==> config.mk <==
export PLATFORM = ihp-sg13g2
export DESIGN_NAME = stack_arbiter
export DESIGN_NICKNAME = d
export VERILOG_FILES = /design/src/rtl/stack_arbiter.sv
export SDC_FILE = /design/constraint.sdc
export NUM_CORES = 1
export LEC_CHECK = 0
export BUFFER_PORTS_ARGS = -buffer_cell sg13g2_buf_2
export CAP_MARGIN = 20
export CORE_MARGIN = 20
export CORE_UTILIZATION = 44
export DETAILED_ROUTE_END_ITERATION = 8
export PLACE_DENSITY = 0.78
export RECOVER_POWER = 50
export SLEW_MARGIN = 25
export SYNTH_ARGS = -nofsm -noshare
export SYNTH_HDL_FRONTEND = slang
export SYNTH_SLANG_ARGS = --single-unit
==> constraint.sdc <==
create_clock -name clock -period 0.9 [get_ports clock]
set_input_delay 0.045 -clock clock [delete_from_list [all_inputs] [get_ports clock]]
set_output_delay 0.045 -clock clock [all_outputs]
set_load 0.005 [all_outputs]
==> src/rtl/stack_arbiter.sv <==
// Two-requester round-robin front end for a 16x16 LIFO: drains the stack after reset,
// guards occupancy, acks every operation two cycles after grant. Define STACK_ARB_PEEK_EN to enable op 10 (peek).
module stack_arbiter #(
    parameter int WIDTH   = 16,
    parameter int DEPTH   = 16,
    parameter int LEVEL_W = 5
) (
    input  logic               clock,
    input  logic               reset_n,
    input  logic               req0,
    input  logic [1:0]         op0,
    input  logic [WIDTH-1:0]   wdata0,
    input  logic               req1,
    input  logic [1:0]         op1,
    input  logic [WIDTH-1:0]   wdata1,
    output logic               ack0,
    output logic [WIDTH-1:0]   rdata0,
    output logic               err0,
    output logic               ack1,
    output logic [WIDTH-1:0]   rdata1,
    output logic               err1,
    output logic               stack_push,
    output logic               stack_pop,
    output logic [WIDTH-1:0]   stack_data,
    input  logic [WIDTH-1:0]   stack_q,
    output logic [LEVEL_W-1:0] level,
    output logic               busy
);

    localparam logic [1:0] S_DRAIN = 2'd0;
    localparam logic [1:0] S_IDLE  = 2'd1;
    localparam logic [1:0] S_ISSUE = 2'd2;
    localparam logic [1:0] S_RESP  = 2'd3;

    localparam logic [1:0] OP_PUSH = 2'b00;
    localparam logic [1:0] OP_POP  = 2'b01;
    localparam logic [1:0] OP_PEEK = 2'b10;

`ifdef STACK_ARB_PEEK_EN
    localparam logic PEEK_EN = 1'b1;
`else
    localparam logic PEEK_EN = 1'b0;
`endif

    logic [1:0]         state;
    logic [LEVEL_W-1:0] drain_cnt;
    logic [LEVEL_W-1:0] level_q;
    logic               last_grant;
    logic               gnt_p0;
    logic [1:0]         op_p0;
    logic [WIDTH-1:0]   wdata_p0;
    logic [WIDTH-1:0]   result_p1;
    logic               err_p1;

    logic               any_req;
    logic               winner;
    logic               issue_ok;
    logic               issue_push;
    logic               issue_pop;
    logic               resp;

    function automatic logic op_accepted(input logic [1:0] op, input logic [LEVEL_W-1:0] lvl);
        case (op)
            OP_PUSH: return lvl < LEVEL_W'(DEPTH);
            OP_POP:  return lvl != '0;
            OP_PEEK: return PEEK_EN && (lvl != '0);
            default: return 1'b0;
        endcase
    endfunction

    assign any_req    = req0 | req1;
    assign winner     = (req0 && req1) ? ~last_grant : req1;
    assign issue_ok   = (state == S_ISSUE) && op_accepted(op_p0, level_q);
    assign issue_push = issue_ok && (op_p0 == OP_PUSH);
    assign issue_pop  = issue_ok && (op_p0 == OP_POP);
    assign resp       = (state == S_RESP);

    // Drain pops are masked while reset is held so the strobe reads 0 during reset.
    assign stack_push = issue_push;
    assign stack_pop  = ((state == S_DRAIN) && reset_n) || issue_pop;
    assign stack_data = wdata_p0;
    assign level      = level_q;
    assign busy       = (state != S_IDLE);

    assign ack0   = resp && !gnt_p0;
    assign ack1   = resp && gnt_p0;
    assign rdata0 = ack0 ? result_p1 : '0;
    assign rdata1 = ack1 ? result_p1 : '0;
    assign err0   = ack0 && err_p1;
    assign err1   = ack1 && err_p1;

    always_ff @(posedge clock or negedge reset_n) begin
        if (!reset_n) begin
            state      <= S_DRAIN;
            drain_cnt  <= '0;
            level_q    <= '0;
            last_grant <= 1'b1;
            gnt_p0     <= 1'b0;
            op_p0      <= OP_PUSH;
            wdata_p0   <= '0;
            result_p1  <= '0;
            err_p1     <= 1'b0;
        end else begin
            case (state)
                S_DRAIN: begin
                    if (drain_cnt == LEVEL_W'(DEPTH - 1)) begin
                        drain_cnt <= '0;
                        state     <= S_IDLE;
                    end else begin
                        drain_cnt <= drain_cnt + LEVEL_W'(1);
                    end
                end
                // grant stage: capture the winner's request
                S_IDLE: begin
                    if (any_req) begin
                        gnt_p0     <= winner;
                        last_grant <= winner;
                        op_p0      <= winner ? op1 : op0;
                        wdata_p0   <= winner ? wdata1 : wdata0;
                        state      <= S_ISSUE;
                    end
                end
                // issue stage: stack_q is stable here, the previous op finished >= 2 cycles ago
                S_ISSUE: begin
                    if (issue_ok) begin
                        err_p1    <= 1'b0;
                        result_p1 <= (op_p0 == OP_PUSH) ? '0 : stack_q;
                        if (op_p0 == OP_PUSH)
                            level_q <= level_q + LEVEL_W'(1);
                        else if (op_p0 == OP_POP)
                            level_q <= level_q - LEVEL_W'(1);
                    end else begin
                        err_p1    <= 1'b1;
                        result_p1 <= '0;
                    end
                    state <= S_RESP;
                end
                default: begin
                    state <= S_IDLE;
                end
            endcase
        end
    end

endmodule

==> results.md, run 1 <==
- DR pass1 iterations: 4
- Kind of critical path: flip-flop to primary output
- Sequential-to-total area share from yosys stat: 54.9%
- CTS HTree Levels: 3
- TritonCTS clock tree: built
- Final setup violating endpoints: 79
- Core Rows: 25
- Crit end category: primary output
- Initial Util: 46.6%
- Post-Syn Nets: 319
- Initial antenna violation count: 0
- Inserted Clock Buffers: 9
- Outcome: finished, violations left
- Max Cap Viol: 0
- CP delay by family, top: simple AND/OR/NAND/NOR gates
- Top-area cell type share of the netlist area: 54.9%
- CORE AREA: 0.00939 mm²
- Synth-to-Final Area Change: 50.4%
- Dominant synthesized flop cell: dfrbpq_1
- Synthesized area per cell: 16.6 µm²
- Placed Cells incl. Taps: 413
- Layout cell share with drive strength beyond 1: 39.8%
- Crit start category: flip-flop
- Total Die Area: 0.0195 mm²
- Clock slew at reported path FFs: 0.05 ns
- Die X: 140 µm
- Clk_skew: 0.00382 ns
- Final ANT Viol Nets: 0
- Unrepaired setup endpoints after global routing: yes
- Worst Path Arrival: 1.02 ns
- Flops & latches, synth: 49
- Critical Path RT: 0.85 ns
- Initial DRC count: 177
- Finished Cell Area: 0.00658 mm²
- Maximum clock rate: 0.937 GHz
- Clk Latency, worst-skew pair: 0.23 ns
- Diode count: 0
- Die height: 140 µm
- Via count: 2559
- Num tapcells: 0
- Max-fanout violation count: 0
- I/O Buffers: 115
- CTS Buffer Depth: 2
- DP HPWL: 8.67 mm
- Final Hold Violating Endpoints: 0
- Worst slew margin: 90.9%
- Number of global-route vias before repair: 2620
- Most frequent cell on the critical path: buf_8
- Final Non-Filler Cells: 460
- DRC: 0
- GPL Wtd Cong: 0.597
- Pleak: 238 nW
- Post-placement cell area: 0.00578 mm²
- First-pass GRT wire length: 17.6 mm
- CP cell instances: buf_8 -> nand2_2 -> nor2_2 -> buf_8 -> and2_1 -> buf_2
- Number of vias per cell: 5.56
- I/O pins: 116
- Worst-Margin Slew: 0.229 ns
- YS warnings: 1
- Slew Viols, Final: 0
- Tcrit/Tclk final: 119%
- Failing checks: setup timing
- GRT Resource Usage Total: 8.08%
- Synth Instances: 263
- Cell area after synthesis: 0.00438 mm²
- Place WS: -0.0820 ns
- DRT Wirelength: 11.9 mm
- Cell taking the most area after synthesis: dfrbpq_1
- Final #Nets: 511
- Overflow after GRT: 0
- Max FO, Critical Path: 6
- Tmin final: 1.07 ns
- CP peak stage delay: 0.20 ns
- # clock sinks: 49
- Largest net degree at the start of global routing: 9
- Ranking of synthesized cells by area: dfrbpq_1 (55%), and2_1 (8.1%), o21ai_1 (7.3%), nand2_1 (6.1%), a22oi_1 (4.7%)
- Root Driver: buf_4
- Slowest CP cell: dfrbpq_2
- Worst Path Buf+Inv: 3
- Hold crit path type: input pin to flip-flop
- Worst hold slack: 0.0118 ns
- Post-DR wirelength/cell: 25.9 µm
- Yosys cell types: 28
- Maximum vdd ir drop: 13000 µV
- Worst setup margin: -0.167 ns
- Pwr Density: 1360 mW/mm²
## repair_timing
item,4_1_cts,5_1_grt
setup endpoints to repair,73,84
hold buffers,18,1
hold endpoints to repair,18,1
setup buffers,8,8
resized for setup,33,10
pin swaps,13,8
## path summary, 6_finish.rpt
path                              start             end  slack, ns  depth (start not counted)
max                            state[0]       rdata0[4]      -0.17                          6
min                          wdata1[12]  stack_data[12]       0.01                          3
min in group asynchronous       reset_n   stack_data[0]       0.12                          1
max reg2reg                    state[0]        level[1]      -0.14                          6
min reg2reg                drain_cnt[4]    drain_cnt[4]       0.28                          1
max in group asynchronous       reset_n    result_p1[5]       0.30                          3
## flip-flops by register name, indices dropped and copies added, names as in the netlist
name and cells:
err_p1 1, drain_cnt 5, stack_data 16, result_p1 16, state 2, last_grant 1, op_p0 2, gnt_p0 1
level 5
## logic make-up (layout without fill, tap and decap cells)
logic type	Yosys count	count (layout)	share of synthesized area, %
simple gates	105	105	21.1
compound gates	62	62	14.2
mux	2	2	0.829
flops	49	49	54.9
buf+inv	36	233	6.10
xor+xnor	9	9	2.99
## through the flow
step	power [mW]	TNS [ns]	utilization (%)
3_5_place_dp	7.43	-1.14	61.5
6_report	8.95	-7.95	70.1
2_1_floorplan	6.13	-0.511	-
3_3_place_gp	7.31	-0.485	61.5
5_1_grt	9.39	-12.59	70.1
4_1_cts	8.78	-6.25	69.1
## per-layer routing
| layer | GRT usage [%] | part of all wire (%) | routed length (µm) |
|---|---|---|---|
| Metal2 | 20.1 | 52 | 6140 |
| Metal4 | 0 | 2.1 | 246 |
| Metal3 | 13.1 | 46 | 5520 |
| Metal5 | 0 | 0 | 0 |
## final cells by class
type                       count  area [µm²]
sequential                    49        2410
fill                         415        2810
inverter                      22         122
clock inverter                 7        38.1
multi-input combinational    178        1770
timing repair buffer         195        2100
clock buffer                   9         131
## cells in the mapped netlist (2+ instances only)
library cell,count
dfrbpq_1,49
and2_1,39
nand2_1,37
o21ai_1,35
inv_1,21
a22oi_1,19
buf_1,6
buf_2,6
xnor2_1,6
nand2b_1,4
nand3_1,4
nand4_1,4
nor2_1,4
nor2b_1,4
a21oi_1,3
and3_1,3
xor2_1,3
a21o_1,2
a21oi_2,2
buf_8,2
mux2_1,2
nor3_1,2
## power by group
part	switching [mW]	internal, mW
Sequential	0.406	4.22
Combinational	1.62	1.84
Clock	0.479	0.392
## tightest hold or removal path: stages
cell     delay [ns]
buf_2          0.05
a22oi_1        0.05
o21ai_1        0.04
## layout by cell type, fill, tap and decap left out, types with 2 or more instances in the layout
cell	n
buf_2	126
dfrbpq_1	43
and2_1	38
o21ai_1	35
buf_1	32
inv_1	28
nand2_1	27
a22oi_1	19
dlygate4sd3_1	19
buf_8	14
buf_4	12
nand2_2	10
xnor2_1	6
dfrbpq_2	6
nand2b_1	4
nand3_1	4
nand4_1	4
a21oi_2	3
nor2b_1	3
nor2_1	3
xor2_1	3
and3_2	2
nor2_2	2
nor3_2	2
a21oi_1	2
mux2_1	2
a21o_1	2
No activity file was read; power rests on OpenSTA's default activity.
==> inputs of run 2 (changes only) <==
- CELL_PAD_IN_SITES_DETAIL_PLACEMENT: not set -> 0
- CELL_PAD_IN_SITES_GLOBAL_PLACEMENT: not set -> 2
- CORE_UTILIZATION: 44 -> 27
- PLACE_DENSITY: 0.78 -> not set
- PLACE_DENSITY_LB_ADDON: not set -> 0.1
==> run 2 against run 1 <==
Net effect: the flow still finishes with violations (setup timing); sequential power down 0.9%; final cell count grew 3.9%; setup slack improved by 0.034 ns; global-route usage shrank 2.7 points; core utilization decreased by 25 points; combinational power rose by 2%; clock skew is 0.0016 ns higher; clock-buffer cell count did not move; critical endpoint is now stack_pop; largest power group unchanged.
==> results.md, run 2 (same netlist as run 1, synthesis figures left out) <==
- GPL Wtd Cong: 0.562 (-5.8%)
- CTS Buffer Depth: 2 (unchanged)
- Inserted Clock Buffers: 9 (unchanged)
- Via count: 2407 (-5.9%)
- Pwr Density: 1310 mW/mm² (-3.9%)
- DP HPWL: 8.91 mm (+2.7%)
- Clk Latency, worst-skew pair: 0.23 ns (about the same)
- Worst setup margin: -0.133 ns (+0.0344 ns)
- Metal4 Resource Use GR: 0% (unchanged)
- Clock slew at reported path FFs: 0.05 ns (about the same)
- Reg2reg path depth: 5 (-1)
- Final total power: 9.01 mW (+0.63%)
- Max FO, Critical Path: 2 (-4)
- RR Endpoint: level[3]
- I/O pins: 116 (unchanged)
- Max-fanout violation count: 0 (unchanged)
- DR pass1 iterations: 4 (unchanged)
- Num tapcells: 0 (unchanged)
- Most frequent cells in the layout: buf_2 (124), dfrbpq_1 (42), and2_1 (38), buf_1 (38), o21ai_1 (35)
- Final setup violating endpoints: 78 (-1.3%)
- CTS HTree Levels: 3 (unchanged)
- Critical Path Source: level[0]
- Critical Path RT: 0.85 ns (about the same)
- CORE AREA: 0.0153 mm² (+63%)
- Number of vias per cell: 5.04 (-9.5%)
- Overflow after GRT: 0 (unchanged)
- Initial DRC count: 50 (-72%)
- Maximum vdd ir drop: 22700 µV (+74%)
- Routing usage on Metal2: 11.6% (-8.5 points)
- Kind of critical path: flip-flop to primary output
- Metal3 Use GR: 10.1% (-3.0 points)
- Initial antenna violation count: 0 (unchanged)
- First-pass GRT wire length: 17.0 mm (-3.3%)
- Root Driver: buf_4
- Placed Cells incl. Taps: 416 (+0.73%)
- Outcome: finished, violations left
- Pleak: 576 nW (+140%)
- Failing checks: setup timing
- # clock sinks: 49 (unchanged)
- Crit start category: flip-flop
- Worst Path Arrival: 0.99 ns (-0.03 ns)
- I/O Buffers: 115 (unchanged)
- Fill cells: 960 (+130%)
- Unrepaired setup endpoints after global routing: yes
- Number of global-route vias before repair: 2627 (+0.27%)
- Max Cap Viol: 0 (unchanged)
- Diode count: 0 (unchanged)
- Final #Nets: 529 (+3.5%)
- Layout cell share with drive strength beyond 1: 41.4% (+1.6 points)
- Die height: 167 µm (+20%)
- Post-DR wirelength/cell: 23.5 µm (-9.4%)
- Crit end category: primary output
- Worst slew margin: 90.6% (-0.28 points)
- Worst R2R Start: level[0]
- Total Die Area: 0.0280 mm² (+43%)
- Worst-Margin Slew: 0.236 ns (+0.00703 ns)
- Gr busiest metal: Metal2
- Crit path capture: stack_pop
- Final ANT Viol Nets: 0 (unchanged)
- Largest net degree at the start of global routing: 9 (unchanged)
- Tmin final: 1.03 ns (-0.0344 ns)
- DRC: 0 (unchanged)
- Hold crit path type: input pin to flip-flop
- DRT Wirelength: 11.2 mm (-5.9%)
- Final Hold Violating Endpoints: 0 (unchanged)
- Post-Route Utilization: 44.9% (-25 points)
- Final Non-Filler Cells: 478 (+3.9%)
- Clk_skew: 0.00540 ns (+0.00158 ns)
- Tcrit/Tclk final: 115% (-3.8 points)
- Die X: 167 µm (+20%)
- Initial Util: 28.6% (-18 points)
- Commonest non-fill, non-tap cell in the layout: buf_2
- Core Rows: 32 (+28%)
- GRT Resource Usage Total: 5.39% (-2.7 points)
- Slew Viols, Final: 0 (unchanged)
- Maximum clock rate: 0.969 GHz (+3.3%)
- Synth-to-Final Area Change: 57.4%
- Post-placement cell area: 0.00586 mm² (+1.3%)
- Worst R2R Setup Slack: -0.10 ns (+0.04 ns)
- TritonCTS clock tree: built
- Finished Cell Area: 0.00689 mm² (+4.7%)
==> run 2: changes by cell type in the layout (fill, tap and decap cells not counted), moves of 2 or more <==
cell	before	now
dlygate4sd3_1	19	28
nand2_1	27	19
nand2_2	10	18
buf_1	32	38
buf_8	14	20
buf_2	126	124
==> run 2: per-layer routing <==
layer / routed length, µm / vias to the layer above
Metal1: - / 1340
Metal2: 5340 / 1053
Metal3: 5770 / 14
Metal4: 99 / 0
Metal5: 0 / -
==> run 2: cell type report <==
type,instances,area [µm²],area share (%)
Clock buffer,9,131,1.90
Inverter,22,122,1.76
Clock inverter,7,38.1,0.553
Timing Repair Buffer,213,2370,34.4
Sequential cell,49,2410,35.0
Multi-Input combinational cell,178,1810,26.3
==> run 2: worst max-delay path, cell delays in order (launching register included) <==
cell	delay [ns]
dfrbpq_2	0.19
nor4_2	0.17
a21oi_2	0.12
buf_8	0.10
a21oi_2	0.06
nor2_2	0.03
buf_2	0.07
==> run 2: report_power, final <==
group,switching [mW],internal [mW]
Clock,0.486,0.392
Sequential,0.366,4.22
Combinational,1.56,1.98
Total,2.42,6.59
==> run 2: worst min path at each step <==
stage	cells past startpoint	end	start	slack [ns]
after floorplan	0	drain_cnt[0]	reset_n	0.14
after global placement	3	result_p1[2]	stack_q[2]	0.22
after detailed placement	3	result_p1[2]	stack_q[2]	0.22
after CTS	3	stack_data[12]	wdata1[12]	0.001
after global routing	3	stack_data[1]	wdata0[1]	0.001
final	3	stack_data[5]	wdata1[5]	0.01
==> run 2: through the flow <==
stage | setup WS (ns) | hold slack [ns] | TNS [ns]
final | -0.133 | 0.0145 | -5.19
after global routing | -0.232 | 0.00131 | -10.22
after CTS | -0.170 | 0.00111 | -7.37
after detailed placement | -0.0752 | 0.220 | -0.440
after global placement | -0.0505 | 0.216 | -0.348
after floorplan | -0.0488 | 0.142 | -0.511
==> run 2: repair_timing <==
action,4_1_cts,5_1_grt
hold buffers,24,4
setup endpoints to repair,68,84
pin swaps,31,11
hold endpoints to repair,24,4
cloned,0,0
resized for setup,45,13
setup buffers,16,6
